File: src/rtl/multicycle_control_if.sv
// Control bundle between the multi-cycle MIPS control unit and its datapath.
// The master side is the control unit: it reads the instruction fields and the
// ALU zero flag, and drives every mux select and write enable.
interface multicycle_control_if;
  logic [5:0] op;
  logic [5:0] funct;
  logic       zero;
  logic [2:0] ALUcontrol;
  logic       ALUSrcA;
  logic [1:0] ALUSrcB;
  logic [1:0] PCSrc;
  logic       IorD;
  logic       RegDst;
  logic       MemtoReg;
  logic       IRWrite;
  logic       MemWrite;
  logic       RegWrite;
  logic       PCWrite;
  logic       Branch;
  logic       PCEn;
  logic [3:0] state;

  modport master (
    input  op, funct, zero,
    output ALUcontrol, ALUSrcA, ALUSrcB, PCSrc, IorD, RegDst, MemtoReg,
           IRWrite, MemWrite, RegWrite, PCWrite, Branch, PCEn, state
  );

  modport slave (
    output op, funct, zero,
    input  ALUcontrol, ALUSrcA, ALUSrcB, PCSrc, IorD, RegDst, MemtoReg,
           IRWrite, MemWrite, RegWrite, PCWrite, Branch, PCEn, state
  );
endinterface

File: src/rtl/multicycle_control.sv
// Moore control FSM for the multi-cycle MIPS datapath. Sequences each
// instruction through fetch/decode/execute/memory/writeback, decodes the ALU
// operation and combines Branch with the ALU zero flag into PCEn.
module multicycle_control (
  input  logic                  clk,
  input  logic                  rst_n,
  multicycle_control_if.master  bus
);

  typedef enum logic [3:0] {
    FETCH    = 4'd0,
    DECODE   = 4'd1,
    MEMADR   = 4'd2,
    MEMRD    = 4'd3,
    MEMWB    = 4'd4,
    MEMWR    = 4'd5,
    EXECUTE  = 4'd6,
    ALUWB    = 4'd7,
    BRANCH   = 4'd8,
    ADDIEXEC = 4'd9,
    ADDIWB   = 4'd10,
    JUMP     = 4'd11
  } state_t;

  localparam logic [5:0] OP_LW    = 6'b100011;
  localparam logic [5:0] OP_SW    = 6'b101011;
  localparam logic [5:0] OP_RTYPE = 6'b000000;
  localparam logic [5:0] OP_BEQ   = 6'b000100;
  localparam logic [5:0] OP_ADDI  = 6'b001000;
  localparam logic [5:0] OP_J     = 6'b000010;

  localparam logic [2:0] ALU_AND = 3'd0;
  localparam logic [2:0] ALU_OR  = 3'd1;
  localparam logic [2:0] ALU_ADD = 3'd2;
  localparam logic [2:0] ALU_SUB = 3'd6;
  localparam logic [2:0] ALU_SLT = 3'd7;

  state_t     state_q;
  state_t     state_d;
  logic [2:0] alu_control;
  logic       alu_src_a;
  logic [1:0] alu_src_b;
  logic [1:0] pc_src;
  logic       iord;
  logic       reg_dst;
  logic       mem_to_reg;
  logic       ir_write;
  logic       mem_write;
  logic       reg_write;
  logic       pc_write;
  logic       branch;

  // State register; reset drops straight back to FETCH, aborting any instruction.
  always_ff @(posedge clk or negedge rst_n) begin
    if (!rst_n) state_q <= FETCH;
    else        state_q <= state_d;
  end

  // Next-state logic; op is only looked at in DECODE and MEMADR.
  always_comb begin
    state_d = FETCH;
    case (state_q)
      FETCH:    state_d = DECODE;
      DECODE: begin
        case (bus.op)
          OP_LW, OP_SW: state_d = MEMADR;
          OP_RTYPE:     state_d = EXECUTE;
          OP_BEQ:       state_d = BRANCH;
          OP_ADDI:      state_d = ADDIEXEC;
          OP_J:         state_d = JUMP;
          default:      state_d = FETCH;
        endcase
      end
      MEMADR:   state_d = (bus.op == OP_LW) ? MEMRD : MEMWR;
      MEMRD:    state_d = MEMWB;
      EXECUTE:  state_d = ALUWB;
      ADDIEXEC: state_d = ADDIWB;
      default:  state_d = FETCH;
    endcase
  end

  // Moore outputs per state; only EXECUTE also looks at funct.
  always_comb begin
    alu_control = ALU_ADD;
    alu_src_a   = 1'b0;
    alu_src_b   = 2'b00;
    pc_src      = 2'b00;
    iord        = 1'b0;
    reg_dst     = 1'b0;
    mem_to_reg  = 1'b0;
    ir_write    = 1'b0;
    mem_write   = 1'b0;
    reg_write   = 1'b0;
    pc_write    = 1'b0;
    branch      = 1'b0;
    case (state_q)
      FETCH: begin
        ir_write  = 1'b1;
        alu_src_b = 2'b01;
        pc_write  = 1'b1;
      end
      DECODE:   alu_src_b = 2'b11;
      MEMADR, ADDIEXEC: begin
        alu_src_a = 1'b1;
        alu_src_b = 2'b10;
      end
      MEMRD:    iord = 1'b1;
      MEMWB: begin
        mem_to_reg = 1'b1;
        reg_write  = 1'b1;
      end
      MEMWR: begin
        iord      = 1'b1;
        mem_write = 1'b1;
      end
      EXECUTE: begin
        alu_src_a = 1'b1;
        case (bus.funct)
          6'b100010: alu_control = ALU_SUB;
          6'b100100: alu_control = ALU_AND;
          6'b100101: alu_control = ALU_OR;
          6'b101010: alu_control = ALU_SLT;
          default:   alu_control = ALU_ADD;
        endcase
      end
      ALUWB: begin
        reg_dst   = 1'b1;
        reg_write = 1'b1;
      end
      ADDIWB:   reg_write = 1'b1;
      BRANCH: begin
        alu_src_a   = 1'b1;
        alu_control = ALU_SUB;
        pc_src      = 2'b01;
        branch      = 1'b1;
      end
      JUMP: begin
        pc_src   = 2'b10;
        pc_write = 1'b1;
      end
      default: ;
    endcase
  end

  // Enables are gated by rst_n so nothing writes while reset is held, even
  // though the register already sits in FETCH.
  assign bus.IRWrite    = ir_write  & rst_n;
  assign bus.MemWrite   = mem_write & rst_n;
  assign bus.RegWrite   = reg_write & rst_n;
  assign bus.PCWrite    = pc_write  & rst_n;
  assign bus.Branch     = branch    & rst_n;
  assign bus.PCEn       = (pc_write | (branch & bus.zero)) & rst_n;
  assign bus.ALUcontrol = alu_control;
  assign bus.ALUSrcA    = alu_src_a;
  assign bus.ALUSrcB    = alu_src_b;
  assign bus.PCSrc      = pc_src;
  assign bus.IorD       = iord;
  assign bus.RegDst     = reg_dst;
  assign bus.MemtoReg   = mem_to_reg;
  assign bus.state      = state_q;

endmodule

File: src/flat_wrapper.sv
// flat-port wrapper written by rule: the top's interface ports become plain ports
module multicycle_control_flat 
  (clk, rst_n, bus_op, bus_funct, bus_zero, bus_ALUcontrol, bus_ALUSrcA, bus_ALUSrcB, bus_PCSrc, bus_IorD, bus_RegDst, bus_MemtoReg, bus_IRWrite, bus_MemWrite, bus_RegWrite, bus_PCWrite, bus_Branch, bus_PCEn, bus_state);
  multicycle_control_if bus_i ();
  input  logic clk;
  input  logic rst_n;
  input wire logic [$bits(bus_i.op)-1:0] bus_op;
  input wire logic [$bits(bus_i.funct)-1:0] bus_funct;
  input wire logic [$bits(bus_i.zero)-1:0] bus_zero;
  output wire logic [$bits(bus_i.ALUcontrol)-1:0] bus_ALUcontrol;
  output wire logic [$bits(bus_i.ALUSrcA)-1:0] bus_ALUSrcA;
  output wire logic [$bits(bus_i.ALUSrcB)-1:0] bus_ALUSrcB;
  output wire logic [$bits(bus_i.PCSrc)-1:0] bus_PCSrc;
  output wire logic [$bits(bus_i.IorD)-1:0] bus_IorD;
  output wire logic [$bits(bus_i.RegDst)-1:0] bus_RegDst;
  output wire logic [$bits(bus_i.MemtoReg)-1:0] bus_MemtoReg;
  output wire logic [$bits(bus_i.IRWrite)-1:0] bus_IRWrite;
  output wire logic [$bits(bus_i.MemWrite)-1:0] bus_MemWrite;
  output wire logic [$bits(bus_i.RegWrite)-1:0] bus_RegWrite;
  output wire logic [$bits(bus_i.PCWrite)-1:0] bus_PCWrite;
  output wire logic [$bits(bus_i.Branch)-1:0] bus_Branch;
  output wire logic [$bits(bus_i.PCEn)-1:0] bus_PCEn;
  output wire logic [$bits(bus_i.state)-1:0] bus_state;
  assign bus_i.op = bus_op;
  assign bus_i.funct = bus_funct;
  assign bus_i.zero = bus_zero;
  assign bus_ALUcontrol = bus_i.ALUcontrol;
  assign bus_ALUSrcA = bus_i.ALUSrcA;
  assign bus_ALUSrcB = bus_i.ALUSrcB;
  assign bus_PCSrc = bus_i.PCSrc;
  assign bus_IorD = bus_i.IorD;
  assign bus_RegDst = bus_i.RegDst;
  assign bus_MemtoReg = bus_i.MemtoReg;
  assign bus_IRWrite = bus_i.IRWrite;
  assign bus_MemWrite = bus_i.MemWrite;
  assign bus_RegWrite = bus_i.RegWrite;
  assign bus_PCWrite = bus_i.PCWrite;
  assign bus_Branch = bus_i.Branch;
  assign bus_PCEn = bus_i.PCEn;
  assign bus_state = bus_i.state;
  multicycle_control u_core (.clk(clk), .rst_n(rst_n), .bus(bus_i));
endmodule
File: config.mk
export PLATFORM = ihp-sg13g2
export DESIGN_NAME = multicycle_control_flat
export DESIGN_NICKNAME = d
export VERILOG_FILES = /design/src/rtl/multicycle_control_if.sv /design/src/rtl/multicycle_control.sv /design/src/flat_wrapper.sv
export SDC_FILE = /design/constraint.sdc
export NUM_CORES = 1
export LEC_CHECK = 0
export BUFFER_PORTS_ARGS = -buffer_cell sg13g2_buf_2
export CAP_MARGIN = 40
export CORE_AREA = 20 20 83 86
export CTS_BUF_LIST = sg13g2_buf_16
export DETAILED_ROUTE_END_ITERATION = 8
export DIE_AREA = 0 0 103 106
export HOLD_SLACK_MARGIN = 0.06
export MAX_ROUTING_LAYER = Metal4
export PLACE_DENSITY = 0.56
export SYNTH_ARGS = -nofsm -noshare
export SYNTH_HDL_FRONTEND = slang
export SYNTH_SLANG_ARGS = --single-unit
File: constraint.sdc
create_clock -name clk -period 0.8 [get_ports clk]
set_input_delay 0.12 -clock clk [delete_from_list [all_inputs] [get_ports clk]]
set_output_delay 0.12 -clock clk [all_outputs]
set_load 0.01 [all_outputs]
File: ihp-sg13g2_excerpts/config.mk
# From ihp-sg13g2/config.mk (excerpt)
# A value set with ?= is a default, which the design's own settings replace.
export DONT_USE_CELLS += \
sg13g2_lgcp_1 \
sg13g2_sighold \
sg13g2_slgcp_1 \
sg13g2_dfrbp_2
export IO_PLACER_V ?= Metal2
export IO_PLACER_H ?= Metal3
export CORE_MARGIN ?= 17.5
export PLACE_DENSITY ?= 0.65
export MIN_ROUTING_LAYER    ?= Metal2
export MAX_ROUTING_LAYER    ?= Metal5
File: ihp-sg13g2_excerpts/tech.lef
# From ihp-sg13g2/lef/sg13g2_tech.lef (excerpt)
LAYER Metal1
  TYPE ROUTING ;
  DIRECTION HORIZONTAL ;
  PITCH 0.42 ;
  WIDTH 0.16 ;
END Metal1
LAYER Metal2
  TYPE ROUTING ;
  DIRECTION VERTICAL ;
  PITCH 0.48 ;
  WIDTH 0.20 ;
END Metal2
LAYER Metal3
  TYPE ROUTING ;
  DIRECTION HORIZONTAL ;
  PITCH 0.42 ;
  WIDTH 0.20 ;
END Metal3
LAYER Metal4
  TYPE ROUTING ;
  DIRECTION VERTICAL ;
  PITCH 0.48 ;
  WIDTH 0.20 ;
END Metal4
LAYER Metal5
  TYPE ROUTING ;
  DIRECTION HORIZONTAL ;
  PITCH 0.42 ;
  WIDTH 0.20 ;
END Metal5
# From ihp-sg13g2/lef/sg13g2_stdcell.lef (excerpt)
SITE CoreSite
  CLASS CORE ;
  SIZE 0.48 BY 3.78 ;
END CoreSite
File: ihp-sg13g2_excerpts/setRC.tcl
# From ihp-sg13g2/setRC.tcl (excerpt)
# Resistance in kohm and capacitance in pF, per um of wire. Final timing uses extracted values instead.
set_layer_rc -layer Metal2 -resistance 2.53519E-03 -capacitance 1.69121E-04
set_layer_rc -layer Metal3 -resistance 1.54329E-03 -capacitance 1.82832E-04
set_layer_rc -layer Metal4 -resistance 6.31424E-04 -capacitance 1.66454E-04
set_layer_rc -layer Metal5 -resistance 6.84051E-04 -capacitance 8.57431E-05
set_wire_rc -signal -resistance 2.07259E-03 -capacitance 1.73072E-04
set_wire_rc -clock -resistance 2.48603E-03 -capacitance 1.44812E-04
File: ihp-sg13g2_excerpts/cells.lib
/* Excerpt of the cell library that the flow read, with its values unchanged. Cells: for some kinds
   of gate, the type with the most instances after synthesis of the first run. It also covers part
   of the worst setup path after synthesis of the first run. Delay tables are given for some arcs of
   that path, cut to the rows and columns near its slews and loads. Where several tables fit an
   arc's edges, the slowest sets its delay; tables that set no delay on this path are left out. The
   other tables are samples, cut to their first index points. Other cells, attributes and tables are
   omitted. */
/* ihp-sg13g2/lib/sg13g2_stdcell_typ_1p20V_25C.lib */
library (sg13g2_stdcell_typ_1p20V_25C) {
  delay_model : table_lookup;
  capacitive_load_unit (1,pf);
  leakage_power_unit : "1pW";
  time_unit : "1ns";
  voltage_unit : "1V";
  nom_temperature : 25;
  nom_voltage : 1.2;
  operating_conditions (sg13g2_stdcell_typ_1p20V_25C) {
    process : 1;
    temperature : 25;
    voltage : 1.2;
  }
  lu_table_template (TIMING_DELAY_7x7ds1) {
    variable_1 : input_net_transition;
    variable_2 : total_output_net_capacitance;
  }
  power_lut_template (passive_POWER_7x1ds1) {
    variable_1 : input_transition_time;
  }
  cell (sg13g2_a21o_1) {
    area : 12.7008;
    pin (X) {
      direction : "output";
      function : "((A1*A2)+B1)";
      timing () {
        related_pin : "A2";
        timing_sense : positive_unate;
        timing_type : combinational;
        when : "!B1";
        cell_rise (TIMING_DELAY_7x7ds1) {
          index_1 ("0.0186, 0.0966");
          index_2 ("0.001, 0.0234, 0.039");
          values ( \
            "0.0846909, 0.155278, 0.199183", \
            "0.117911, 0.188922, 0.232824" \
          );
        }
      }
    }
    pin (A1) {
      direction : "input";
      capacitance : 0.00271758;
    }
    pin (A2) {
      direction : "input";
      capacitance : 0.00280734;
    }
    pin (B1) {
      direction : "input";
      capacitance : 0.00263163;
    }
  }
  cell (sg13g2_and2_1) {
    area : 9.072;
    pin (X) {
      direction : "output";
      function : "(A*B)";
      timing () {
        related_pin : "B";
        timing_sense : positive_unate;
        timing_type : combinational;
        cell_rise (TIMING_DELAY_7x7ds1) {
          index_1 ("0.0966, 0.174");
          index_2 ("0.001, 0.0234");
          values ( \
            "0.101782, 0.171414", \
            "0.12286, 0.19369" \
          );
        }
      }
    }
    pin (A) {
      direction : "input";
      capacitance : 0.00254256;
    }
    pin (B) {
      direction : "input";
      capacitance : 0.00253612;
    }
  }
  cell (sg13g2_buf_16) {
    area : 45.36;
    pin (X) {
      direction : "output";
      function : "A";
      timing () {
        related_pin : "A";
        timing_sense : positive_unate;
        timing_type : combinational;
        cell_rise (TIMING_DELAY_7x7ds1) {
          index_1 ("0.0966, 0.174");
          index_2 ("0.001, 0.3744");
          values ( \
            "0.09361, 0.168776", \
            "0.118026, 0.195208" \
          );
        }
      }
    }
    pin (A) {
      direction : "input";
      capacitance : 0.0170499;
    }
  }
  cell (sg13g2_dfrbpq_1) {
    area : 48.9888;
    cell_leakage_power : 510.516;
    pin (Q) {
      direction : "output";
      function : "IQ";
      timing () {
        related_pin : "CLK";
        timing_sense : non_unate;
        timing_type : rising_edge;
        cell_rise (TIMING_DELAY_7x7ds1) {
          index_1 ("0.0186, 0.0966");
          index_2 ("0.0234, 0.039, 0.0648");
          values ( \
            "0.221556, 0.264872, 0.336742", \
            "0.259702, 0.303134, 0.374646" \
          );
        }
      }
    }
    pin (CLK) {
      direction : "input";
      capacitance : 0.00276968;
      internal_power () {
        rise_power (passive_POWER_7x1ds1) {
          index_1 ("0.0186, 0.0966, 0.174");
          values ( \
            "0.0110468, 0.0106605, 0.0106869" \
          );
        }
      }
    }
    pin (D) {
      direction : "input";
      capacitance : 0.00141962;
    }
    pin (RESET_B) {
      direction : "input";
      capacitance : 0.00508666;
    }
    ff (IQ,IQN) {
      clear : "RESET_B'";
      clocked_on : "CLK";
      next_state : "D";
    }
  }
  cell (sg13g2_inv_1) {
    area : 5.4432;
    cell_leakage_power : 63.0032;
    pin (Y) {
      direction : "output";
      function : "!(A)";
    }
    pin (A) {
      direction : "input";
      capacitance : 0.00286745;
    }
  }
  cell (sg13g2_nand2b_2) {
    area : 14.5152;
    pin (Y) {
      direction : "output";
      function : "!(!A_N*B)";
      timing () {
        related_pin : "B";
        timing_sense : negative_unate;
        timing_type : combinational;
        cell_fall (TIMING_DELAY_7x7ds1) {
          index_1 ("0.0186, 0.0966");
          index_2 ("0.001, 0.0468");
          values ( \
            "0.0274965, 0.129096", \
            "0.0485484, 0.170376" \
          );
        }
      }
    }
    pin (A_N) {
      direction : "input";
      capacitance : 0.00219968;
    }
    pin (B) {
      direction : "input";
      capacitance : 0.00561566;
    }
  }
  cell (sg13g2_nor2_1) {
    area : 7.2576;
    cell_leakage_power : 82.9235;
    pin (Y) {
      direction : "output";
      function : "!(A+B)";
    }
    pin (A) {
      direction : "input";
      capacitance : 0.00304068;
    }
    pin (B) {
      direction : "input";
      capacitance : 0.00291906;
    }
  }
  cell (sg13g2_nor3_2) {
    area : 16.3296;
    pin (Y) {
      direction : "output";
      function : "!(A+B+C)";
      timing () {
        related_pin : "C";
        timing_sense : negative_unate;
        timing_type : combinational;
        cell_rise (TIMING_DELAY_7x7ds1) {
          index_1 ("0.0186, 0.0966");
          index_2 ("0.001, 0.0468");
          values ( \
            "0.0462979, 0.253526", \
            "0.0695274, 0.282839" \
          );
        }
      }
    }
    pin (A) {
      direction : "input";
      capacitance : 0.00575969;
    }
    pin (B) {
      direction : "input";
      capacitance : 0.0057518;
    }
    pin (C) {
      direction : "input";
      capacitance : 0.00557185;
    }
  }
  cell (sg13g2_o21ai_1) {
    area : 9.072;
    cell_leakage_power : 126.64;
    pin (Y) {
      direction : "output";
      function : "!((A1+A2)*B1)";
    }
    pin (A1) {
      direction : "input";
      capacitance : 0.00337155;
    }
    pin (A2) {
      direction : "input";
      capacitance : 0.0033406;
    }
    pin (B1) {
      direction : "input";
      capacitance : 0.00320963;
    }
  }
}
== After elaboration in Yosys (flattened, before gate mapping) ==
Cells that the tools add are included.
Word-level totals
  word-level logic and storage cells: 53
  input port bits: 15
  output and inout port bits: 21
  register bits after elaboration: 4
Operators by class
  bitwise operators: 8
  equality and inequality tests: 20
  reduce and logical (&&, ||, !) cells: 8
  muxes and demuxes: 16
Operator list (count)
  6-bit == test, second input constant: 6
  4-bit one-hot mux with 6 select lines: 1
  4-bit one-hot mux with 5 select lines: 1
  4-bit by 3-bit == test with 1-bit output, second input constant: 4
  4-bit == test, second input constant: 4
  3-bit one-hot mux with 4 select lines: 1
  1-bit two-way mux: 9
  4-bit by 2-bit == test with 1-bit output, second input constant: 2
  2-bit OR reduction: 4
  1-bit AND: 7
  6-bit by 2-bit == test with 1-bit output, second input constant: 1
  6-bit by 3-bit == test with 1-bit output, second input constant: 1
  6-bit by 4-bit == test with 1-bit output, second input constant: 1
  6-bit logical NOT: 1
  2-bit one-hot mux with 3 select lines: 1
  3-bit one-hot mux with 2 select lines: 1
  4-bit by 1-bit == test with 1-bit output, second input constant: 1
  4-bit logical NOT: 1
  2-bit one-hot mux with 2 select lines: 1
  4-bit OR reduction: 1
  3-bit two-way mux: 1
  3-bit OR reduction: 1
  1-bit bitwise OR: 1

== Logic depth before layout (Yosys ltp) ==
Gate-level depths: netlist of the first run.
  depth after elaboration: 5
  depth in mapped cells: 5
  depth with buffers taken out: 4

== Worst setup path before layout of the first run ==
Ideal clock, no wire load.
  path kind: reg-to-output
  start: register u_core.state_q[3] (netlist: u_core.bus.state[3])
  end: output bus_PCEn
  path buffers: 1
  path slack: -0.124 ns
  data required time: 0.680 ns
  cell stages (with the launch flop): 6
  arrival time: 0.804 ns
  path through: dfrbpq_1 buf_16 nand2b_2 nor3_2 and2_1 a21o_1
Between the ends
  word-level cells in the longest chain between the ends: 5
  elaborated cells between the ends (all ways): 9
  those cells by class: eq/ne (2); mux (2); bitwise (3); reduce/logical (2)
Ends and longest elaborated chain
  from (decl): line multicycle_control.sv:38  | state_t state_q;
  from (signal assigned): line multicycle_control.sv:56  | else state_q <= state_d;
  4-bit == test / 4-bit logical NOT (equally long branches): line multicycle_control.sv:96  | case (state_q)
  2-bit OR reduction (no line) / 1-bit two-way mux (equally long branches)
  1-bit two-way mux / 1-bit AND (equally long branches): line multicycle_control.sv:96, multicycle_control.sv:152
  1-bit bitwise OR *: line multicycle_control.sv:152  | assign bus.PCEn = (pc_write | (branch & bus.zero)) & rst_n;
  1-bit AND *: line multicycle_control.sv:152
  to (decl): line flat_wrapper.sv:22  | output wire logic [$bits(bus_i.PCEn)-1:0] bus_PCEn;
Mark *: on every way between the ends. The rest lies on a longest branch, timed or not.

== Final worst setup path of the first run ==
  start: register u_core.state_q[3] (netlist: u_core.bus.state[3])
  end: output bus_RegWrite
Between the ends
  word-level cells in the longest chain between the ends: 4
  elaborated cells between the ends (all ways): 6
  those cells by class: eq/ne (3); mux (1); bitwise (1); reduce/logical (1)
Ends and longest elaborated chain
  4-bit by 3-bit == test with 1-bit output / 4-bit == test (equally long branches): line multicycle_control.sv:96
  3-bit OR reduction (no line) *
  1-bit two-way mux *: line multicycle_control.sv:96
  1-bit AND *: line multicycle_control.sv:149  | assign bus.RegWrite = reg_write & rst_n;
  to (decl): line flat_wrapper.sv:19  | output wire logic [$bits(bus_i.RegWrite)-1:0] bus_RegWrite;
Marked as above.

== Cells and area after synthesis of the first run, for the excerpt's cell types ==
Cells by type
  nor2_1: count 9, area of all instances 65.3 um^2
  o21ai_1: count 8, area of all instances 72.6 um^2
  inv_1: count 7, area of all instances 38.1 um^2
  dfrbpq_1: count 4, area of all instances 196.0 um^2
  nor3_2: count 2, area of all instances 32.7 um^2
  nand2b_2: count 2, area of all instances 29.0 um^2
  and2_1: count 2, area of all instances 18.1 um^2
  buf_16: count 1, area of all instances 45.4 um^2
  a21o_1: count 1, area of all instances 12.7 um^2
  other types (19): count 41, area of all instances 440.8 um^2
  all cells: count 77, area of all instances 950.7 um^2

== Slew, load and delay along the worst setup path after synthesis of the first run ==
Ideal clock, no wire load.
Start of the path
  path kind: reg-to-output
  clock arrival at the launching flip-flop: 0.0000 ns
Arcs
  dfrbpq_1: timing arc CLK to Q, edges rise to rise, input transition 0.0000 ns, fanout 2, load capacitance 0.0273 pF, arc delay 0.2234 ns, arrival at the output 0.2234 ns
  buf_16: timing arc A to X, edges rise to rise, input transition 0.1189 ns, fanout 10, load capacitance 0.0302 pF, arc delay 0.1066 ns, arrival at the output 0.3300 ns
  nand2b_2: timing arc B to Y, edges rise to fall, input transition 0.0262 ns, fanout 5, load capacitance 0.0176 pF, arc delay 0.0671 ns, arrival at the output 0.3970 ns
  nor3_2: timing arc C to Y, edges fall to rise, input transition 0.0670 ns, fanout 3, load capacitance 0.0149 pF, arc delay 0.1246 ns, arrival at the output 0.5216 ns
  and2_1: timing arc B to X, edges rise to rise, input transition 0.1341 ns, fanout 2, load capacitance 0.0128 pF, arc delay 0.1491 ns, arrival at the output 0.6707 ns
  a21o_1: timing arc A2 to X, edges rise to rise, input transition 0.0663 ns, fanout 1, load capacitance 0.0100 pF, arc delay 0.1334 ns, arrival at the output 0.8042 ns
End of the path
  arrival time: 0.8042 ns
  data required time: 0.6800 ns
  path slack: -0.1242 ns

==> results of run 1 <==
[metrics by stage]
step | worst slack, ns | hold WS, ns | instance area, sq um | instances | setup TNS, ns
after floorplan | -0.0971 | 0.217 | 967 | 77 | -0.203
after global placement | -0.0729 | 0.350 | 1440 | 140 | -0.323
after detailed placement | -0.0919 | 0.350 | 1440 | 140 | -0.429
after CTS | -0.207 | 0.233 | 1830 | 151 | -2.26
after global routing | -0.390 | 0.257 | 2030 | 159 | -4.29
final | -0.345 | 0.236 | 2030 | 159 | -3.17
[final cells by class]
cell class              instances  area [sq um]
clock buffers                   3           136
clock inverters                 1          5.44
repair buffers                 82           925
fillers                       225          1740
flip-flops and latches          4           203
inverters                       7          41.7
multi-input cells              62           719
[repair_timing]
item / 4_1_cts / 5_1_grt
pin swaps: 13 / 13
setup buffers: 8 / 11
gates cloned: 0 / 0
endpoints found under the setup margin: 21 / 21
gates resized for setup: 30 / 22
[critical path: stages (launching register included)]
cell      delay (ns)
dfrbpq_2        0.20
nand2b_2        0.14
buf_1           0.09
buf_8           0.08
o21ai_1         0.12
a21oi_1         0.10
nor2_1          0.08
buf_2           0.10
[metal layers]
metal	GRT usage [%]	wire [microns]	vias up
Metal5	-	0	-
Metal4	0	140	0
Metal3	7.41	1730	21
Metal2	10.3	2010	372
Metal1	-	-	441
[worst paths after layout]
check                                       to  slack (ns)                 from  depth (start not counted)
hold / removal             u_core.bus.state[2]        0.24            bus_op[4]                          4
min in group asynchronous  u_core.bus.state[3]        0.36                rst_n                          2
hold reg to reg            u_core.bus.state[0]        0.44  u_core.bus.state[1]                          3
setup / recovery                  bus_RegWrite       -0.35  u_core.bus.state[3]                          7
max in group asynchronous  u_core.bus.state[0]        0.42                rst_n                          2
setup reg to reg           u_core.bus.state[3]       -0.13  u_core.bus.state[1]                          6
[report_power, final]
group,internal (mW),switching (mW)
Sequential,0.344,0.0367
Clock,0.548,0.124
Combinational,0.604,0.474
Total,1.50,0.634
[Yosys cell counts, types with 3 or more instances]
cell | number | area, sq um
inv_1 | 7 | 38.1
nor3_1 | 8 | 72.6
nor4_1 | 3 | 32.7
nand3_1 | 3 | 27.2
nor2_1 | 9 | 65.3
nand2b_1 | 4 | 36.3
dfrbpq_1 | 4 | 196
nand2_1 | 3 | 21.8
o21ai_1 | 8 | 72.6
[cells by family (layout without fill, tap and decap cells)]
logic type	Yosys count	count (layout)	share of synthesized area [%]
simple gates	44	44	44.9
compound gates	15	15	16.2
buf+inv	11	93	13.7
flops	4	4	20.6
xor+xnor	3	3	4.58
==> results.yml, run 1 <==
route:
  vias: 834
  drtPass1Iterations: 4
  ant_nets: 0
  dr.first_iter.drc_count: 23
  viasPerCell: 5.25
  drt-total-wl_microns: 3890
  routed_wire_length_per_instance_microns: 24.4
  drcViolationCount: 0
sta:
  maxSlewViolCount: 0
  min_period_ns: 1.15
  setup_viol: 20
  max-slew-margin-rel_pct: 94.4
  drv_fanout: 0
  rsz0062_at_grt: "yes"
  hold_viol: 0
  tightest_slew_ns: 0.141
  fin_crit_sh_pct: 143
  fmax_mhz: 873
  fin_ws_ns: -0.345
  skew_ns: 0.000846
critical_path:
  worst_setup_path_end_kind: "primary output"
  crit_path_start_kind: "flip-flop"
  crit_arrival_ns: 1.03
  critPathKind: "reg -> out"
  cp_max_fo: 5
  required_ns: 0.68
power:
  powerDensity_nw_per_um2: 1050
  vdd_ir_drop_max_uv: 5210
  finalPower_mw: 2.13
  power_leakage_nw: 130
cells_and_area:
  num_antenna_cells: 0
  layout_common_cells: "42 x buf_2, 26 x buf_1, 10 x buf_8, 8 x o21ai_1"
  drive_gt1_share_pct: 54.1
  nets: 175
  area_growth_pct: 114
  mostFrequentLayoutCell: "buf_2"
  utilization_pct: 53.8
  largest_register_ffs: 4
die:
  die_w_microns: 103
  nWellTaps: 0
  ioPinCount: 36
  core-area_sq_um: 3770
  start_util_pct: 25.2
  die-area_sq_um: 10900
  rows: 16
  fp.dieH_microns: 106
logic_synthesis:
  avgSynthCellArea_sq_um: 12.3
  netlist_instances: 77
  ys_ff_latch: 4
  synth_seq_area_share_pct: 20.6
  synth-main-ff-cell: "dfrbpq_1"
  syn-cell-area_sq_um: 951
  syn-num-nets: 92
  ys.warnings.count: 1
  yosysUniqueCellTypes: 28
placement:
  io_buffers: 35
  hpwl_microns: 2710
  gp_congestion: 0.748
clock_tree:
  clk_transition_reported_paths_ns: 0.02
  cts_tree: "done"
  clock-sinks: 4
  clockBufferDepth: 2
  clk_latency_ns: 0.12
  cts_buffers: 3
  cts-root-buf: "buf_16"
  cts_hold_buf: 0
  htreeDepth: 1
global_routing:
  grt_pass1_wl_microns: 5080
  grt_max_degree: 7
  first_global_vias: 831
  grt_overflow: 0
  track_usage_pct: 6.08
  antenna_found_initial: 0
job:
  cap_violations: 0
run_status:
  violations: "setup timing"
  status: "finished, violations left"
hold_path:
  worst_hold_path_type: "in -> reg"
Note: power is estimated with default switching activity, not from simulation.
==> run 2: changes to the inputs <==
--- a/config.mk
+++ b/config.mk
@@ -7,13 +7,15 @@
 export LEC_CHECK = 0
 export BUFFER_PORTS_ARGS = -buffer_cell sg13g2_buf_2
 export CAP_MARGIN = 40
+export CELL_PAD_IN_SITES_DETAIL_PLACEMENT = 1
+export CELL_PAD_IN_SITES_GLOBAL_PLACEMENT = 1
 export CORE_AREA = 20 20 83 86
 export CTS_BUF_LIST = sg13g2_buf_16
 export DETAILED_ROUTE_END_ITERATION = 8
 export DIE_AREA = 0 0 103 106
 export HOLD_SLACK_MARGIN = 0.06
 export MAX_ROUTING_LAYER = Metal4
-export PLACE_DENSITY = 0.56
+export PLACE_DENSITY = 0.73
 export SYNTH_ARGS = -nofsm -noshare
 export SYNTH_HDL_FRONTEND = slang
 export SYNTH_SLANG_ARGS = --single-unit
==> run 2 against run 1 <==
The flow still finishes with violations (setup timing). Highest routed layer unchanged. Critical endpoint is now bus_PCEn. Setup slack better by 0.088 ns. Via count up 6.4%. Sequential share of layout area grew 0.59 points. Global-route usage up 1.4 points. Non-clock buffer count unchanged. Utilization is 3.0 points lower. Largest cell class unchanged. Final cell count stayed put. Routed wire length rose by 9.8%.
==> results.yml, run 2 (synthesis gave the netlist of run 1 again) <==
global_routing:
  grt_pass1_wl_microns: 6320
  grt_overflow: 0
  antenna_found_initial: 0
  track_usage_pct: 7.44
  first_global_vias: 897
  grt_max_degree: 8
job:
  cap_violations: 0
route:
  viasPerCell: 5.58
  drtPass1Iterations: 4
  vias: 887
  wl_metal2_microns: 2460
  wl_metal4_microns: 137
  dr.first_iter.drc_count: 52
  routed_wire_length_per_instance_microns: 26.8
  ant_nets: 0
  drt-total-wl_microns: 4270
  drcViolationCount: 0
  wl_metal3_microns: 1670
hold_path:
  worst_hold_path_type: "in -> reg"
  hold_path.startpoint: "bus_op[2]"
  min_to: "u_core.bus.state[0]"
  hold_path_depth: 4
sta:
  maxSlewViolCount: 0
  setup_viol: 20
  min_period_ns: 1.06
  fin_ws_ns: -0.257
  max-slew-margin-rel_pct: 92.9
  drv_fanout: 0
  hold_viol: 0
  skew_ns: 0.00251
  rsz0062_at_grt: "yes"
  tightest_slew_ns: 0.178
  fin_crit_sh_pct: 132
  fmax_mhz: 946
die:
  die-area_sq_um: 10900
  core-area_sq_um: 3770
  die_w_microns: 103
  start_util_pct: 25.2
  nWellTaps: 0
  rows: 16
  ioPinCount: 36
  fp.dieH_microns: 106
critical_path:
  crit_arrival_ns: 0.94
  r2r-end: "u_core.bus.state[2]"
  critPathKind: "reg -> out"
  worst_setup_path_end_kind: "primary output"
  crit_path_start_kind: "flip-flop"
  worst_r2r_path_depth: 7
  cp_max_fo: 4
  rrSetupSlack_ns: -0.22
  r2r-start: "u_core.bus.state[3]"
  required_ns: 0.68
cells_and_area:
  n_fill_cell: 298
  utilization_pct: 50.8
  largest_register_ffs: 4
  mostFrequentLayoutCell: "buf_2"
  area_growth_pct: 102
  layout_common_cells: "43 x buf_2, 30 x buf_1, 8 x o21ai_1, 7 x nor2_1"
  num_antenna_cells: 0
  final_cell_area_sq_um: 1920
  nets: 175
  drive_gt1_share_pct: 48.4
placement:
  io_buffers: 35
  hpwl_microns: 3110
  placedInstanceArea_sq_um: 1420
  gp_congestion: 0.738
clock_tree:
  cts_buffers: 3
  clock-sinks: 4
  htreeDepth: 1
  clk_transition_reported_paths_ns: 0.02
  cts-root-buf: "buf_16"
  cts_hold_buf: 0
  cts_tree: "done"
  clk_latency_ns: 0.12
  clockBufferDepth: 2
run_status:
  violations: "setup timing"
  status: "finished, violations left"
power:
  power_leakage_nw: 113
  vdd_ir_drop_max_uv: 3530
  powerDensity_nw_per_um2: 1160
==> run 2: cell count changes in the layout (fill, tap and decap cells not counted), moves of 3 or more <==
cell | before | now
nor2_2 | 5 | 2
buf_1 | 26 | 30
nor2_1 | 4 | 7
buf_8 | 10 | 6
==> run 2: cell type report <==
| cell class | count | area, sq um | area share [%] |
|---|---|---|---|
| multi-input cells | 62 | 697 | 36.3 |
| repair buffers | 82 | 824 | 43.0 |
| inverters | 7 | 52.6 | 2.74 |
| clock inverters | 1 | 5.44 | 0.284 |
| flip-flops and latches | 4 | 203 | 10.6 |
| clock buffers | 3 | 136 | 7.10 |
==> run 2: repair_timing <==
action / in CTS / in global routing
gates resized for setup: 21 / 13
pin swaps: 9 / 11
endpoints found under the setup margin: 20 / 21
setup buffers: 12 / 8
==> run 2: routing by layer <==
layer	GRT usage [%]	part of all wire (%)
Metal5	-	0
Metal4	0	3.2
Metal3	7.31	39
Metal2	15.1	58
==> run 2: where the power goes <==
group | switching (mW) | internal [mW]
clock network | 0.129 | 0.548
logic | 0.504 | 0.656
registers | 0.0422 | 0.344
total | 0.675 | 1.55
==> run 2: critical path, stage by stage (launching register included) <==
cell	delay [ns]
dfrbpq_2	0.19
buf_2	0.09
buf_2	0.09
nor2_1	0.08
a22oi_1	0.10
nor3_2	0.10
a21o_1	0.09
buf_2	0.08
==> run 2: how the worst max path moves through the flow <==
stage / start / slack, ns / end / cells past startpoint
final: u_core.bus.state[3] / -0.26 / bus_PCEn / 7
after global routing: u_core.bus.state[3] / -0.32 / bus_PCEn / 7
after CTS: u_core.bus.state[3] / -0.21 / bus_ALUcontrol[1] / 5
after detailed placement: u_core.bus.state[0] / -0.14 / u_core.bus.state[1] / 6
after global placement: u_core.bus.state[1] / -0.06 / bus_RegWrite / 6
after floorplan: u_core.bus.state[3] / -0.1 / bus_PCEn / 5
==> run 2: through the flow <==
step	cells	setup slack, ns	power, mW	setup TNS (ns)	hold slack (ns)
5_1_grt	159	-0.316	2.33	-4.59	0.248
4_1_cts	152	-0.207	2.03	-2.99	0.235
3_3_place_gp	138	-0.0564	1.05	-0.364	0.374
3_5_place_dp	138	-0.141	1.07	-1.05	0.364
2_1_floorplan	77	-0.0971	0.732	-0.203	0.217
6_report	159	-0.257	2.22	-3.47	0.236
==> run 3: changes to the inputs <==
--- a/config.mk
+++ b/config.mk
@@ -5,6 +5,7 @@
 export SDC_FILE = /design/constraint.sdc
 export NUM_CORES = 1
 export LEC_CHECK = 0
+export ABC_AREA = 1
 export BUFFER_PORTS_ARGS = -buffer_cell sg13g2_buf_2
 export CAP_MARGIN = 40
 export CELL_PAD_IN_SITES_DETAIL_PLACEMENT = 1
@@ -15,7 +16,7 @@
 export DIE_AREA = 0 0 103 106
 export HOLD_SLACK_MARGIN = 0.06
 export MAX_ROUTING_LAYER = Metal4
-export PLACE_DENSITY = 0.73
+export PLACE_DENSITY = 0.76
 export SYNTH_ARGS = -nofsm -noshare
 export SYNTH_HDL_FRONTEND = slang
 export SYNTH_SLANG_ARGS = --single-unit
==> run 3 against run 2 <==
The run still ends with setup timing unresolved. Sequential cell count stayed put. Sequential share of layout area is 0.79 points higher. Utilization is 3.5 points lower. Combinational power is 25% lower. Die area stayed put. Critical path type unchanged. Largest cell class is now multi-input gates.
==> results.yml, run 3 <==
die:
  ioPinCount: 36
  die_w_microns: 103
  core-area_sq_um: 3770
  fp.dieH_microns: 106
  die-area_sq_um: 10900
  rows: 16
  start_util_pct: 25.4
  nWellTaps: 0
logic_synthesis:
  synth-compound-area-share_pct: 6.63
  netlist_instances: 94
  synth_comb_area_leader: "simple AND/OR/NAND/NOR gates"
  synth_top_cell_area_share_pct: 20.5
  synthTopCellsByCount: "21 x nand2_1, 11 x inv_1, 11 x nor2_1, 9 x nor2_2"
  synth-main-ff-cell: "dfrbpq_1"
  syn-cell-area_sq_um: 958
  ys_ff_latch: 4
  synth_xor_area_share_pct: 0
  synthSimpleGateAreaFrac_pct: 62.5
  synth_seq_area_share_pct: 20.5
  syn-num-nets: 109
  avgSynthCellArea_sq_um: 10.2
  netlist_top_cells_area: "dfrbpq_1 20%, nand2_1 16%, nor2_2 10%"
  yosysUniqueCellTypes: 20
  muxShareOfSynthArea_pct: 0
  synth.most_common_cell: "nand2_1"
  yosysTopAreaCell: "dfrbpq_1"
  ys.warnings.count: 1
global_routing:
  grt_overflow: 0
  first_global_vias: 856
  grt_pass1_wl_microns: 5730
  antenna_found_initial: 0
  track_usage_pct: 6.79
  grt_max_degree: 6
placement:
  placedInstanceArea_sq_um: 1390
  gp_congestion: 0.658
  hpwl_microns: 2870
  placed_cells: 144
  io_buffers: 35
critical_path:
  worst_path_max_delay_cell: "dfrbpq_2"
  cp_max_fo: 4
  worst_setup_path_end_kind: "primary output"
  critPathKind: "reg -> out"
  crit_path_max_incr_delay_ns: 0.21
  required_ns: 0.68
  crit_top_cell: "inv_2"
  crit_family: "simple AND/OR/NAND/NOR gates"
  path_buf_inv: 3
  crit_arrival_ns: 0.86
  crit_chain: "inv_2, nor2_2, nand2_2, inv_2, nand4_1, nand2_1, buf_2"
  crit_path_start_kind: "flip-flop"
sta:
  fin_crit_sh_pct: 123
  max-slew-margin-rel_pct: 93.6
  rsz0062_at_grt: "yes"
  hold_viol: 0
  min_period_ns: 0.983
  hold_slack_ns: 0.267
  maxSlewViolCount: 0
  fin_ws_ns: -0.183
  fmax_mhz: 1020
  setup_viol: 21
  skew_ns: 0.00114
  drv_fanout: 0
  tightest_slew_ns: 0.160
route:
  drtPass1Iterations: 4
  wl_metal4_microns: 116
  wl_metal3_microns: 1510
  drt-total-wl_microns: 3930
  wl_metal2_microns: 2310
  dr.first_iter.drc_count: 36
  vias: 847
  routed_wire_length_per_instance_microns: 23.1
  drcViolationCount: 0
  ant_nets: 0
  viasPerCell: 4.98
clock_tree:
  htreeDepth: 1
  clk_latency_ns: 0.12
  cts_tree: "done"
  cts-root-buf: "buf_16"
  cts_buffers: 3
  cts_hold_buf: 0
  clock-sinks: 4
  clk_transition_reported_paths_ns: 0.02
  clockBufferDepth: 2
hold_path:
  worst_hold_path_type: "in -> reg"
cells_and_area:
  mostFrequentLayoutCell: "buf_2"
  layout_common_cells: "41 x buf_2, 30 x buf_1, 16 x nand2_1, 15 x nor2_2"
  nets: 186
  area_growth_pct: 86.4
  stdcell_count: 170
  largest_register_ffs: 4
  register_area_sq_um: 203
  n_fill_cell: 315
  num_antenna_cells: 0
  drive_gt1_share_pct: 51.2
  multi_input_area_sq_um: 720
  final_cell_area_sq_um: 1790
power:
  finalPower_mw: 1.93
  powerDensity_nw_per_um2: 1080
  power_leakage_nw: 116
  vdd_ir_drop_max_uv: 16700
run_status:
  violations: "setup timing"
  status: "finished, violations left"
job:
  cap_violations: 0
-- run 3: cell types whose count changed after synthesis, moves of 2 or more --
| cell | change |
|---|---|
| a221oi_1 | -2 |
| nor3_1 | -4 |
| xor2_1 | -2 |
| nand2_1 | +18 |
| nor2_2 | +9 |
| inv_2 | +4 |
| a22oi_1 | -2 |
| o21ai_1 | -5 |
| a21oi_1 | +2 |
| nand3_1 | +2 |
| nor2_1 | +2 |
| nor4_1 | -3 |
| inv_1 | +4 |
| nand2_2 | +5 |
-- run 3: where the power goes --
group | switching [mW] | internal (mW)
combinational | 0.446 | 0.426
clock | 0.112 | 0.547
sequential | 0.0518 | 0.347
-- run 3: kinds of logic after synthesis --
family / Yosys count
AOI/OAI and AO/OA: 7
buffers and inverters: 16
DFF: 4
and+or+nand+nor: 67
-- run 3: worst min-delay path: stages --
cell and delay (ns):
buf_2 0.07, nor2_1 0.05, a21oi_2 0.07, nand2_1 0.04
-- run 3: worst paths after layout --
| path | slack, ns | depth (start not counted) | start | endpoint |
|---|---|---|---|---|
| worst max-delay path | -0.18 | 7 | u_core.bus.state[1] | bus_ALUcontrol[0] |
| worst min-delay path | 0.27 | 4 | bus_op[3] | u_core.bus.state[3] |
| worst max register to register | -0.14 | 7 | u_core.bus.state[1] | u_core.bus.state[1] |
| worst min register to register | 0.49 | 4 | u_core.bus.state[0] | u_core.bus.state[0] |
| max in group asynchronous | 0.41 | 2 | rst_n | u_core.bus.state[0] |
| min in group asynchronous | 0.36 | 2 | rst_n | u_core.bus.state[3] |
-- run 3: metal layers --
| layer | vias to the layer above | global-route usage (%) | share of wire, % |
|---|---|---|---|
| Metal1 | 447 | - | - |
| Metal2 | 380 | 14.4 | 59 |
| Metal3 | 20 | 6.22 | 38 |
| Metal4 | 0 | 0 | 3.0 |
| Metal5 | - | - | 0 |
-- run 3: layout make-up --
cell class / instances / share of cell area, %
inverter: 16 / 6.00
multi-input combinational: 74 / 40.3
clock buffer: 3 / 7.62
sequential: 4 / 11.4
clock inverter: 1 / 0.305
timing repair buffer: 72 / 34.3
-- run 3: timing repair --
item,CTS,global route
setup endpoints to repair,20,21
endpoints found under the hold margin,0,0
resized for setup,22,6
cloned,0,0
pin swaps,16,10
setup buffers,17,7
-- run 3: stage by stage --
step	TNS, ns	setup slack [ns]	util (%)
global placement	-0.000517	-0.000517	36.7
finish	-2.29	-0.183	47.3
CTS	-1.87	-0.147	45.4
global route	-3.71	-0.251	47.3
floorplan	0	0.00671	-
detailed placement	-0.213	-0.0558	36.7
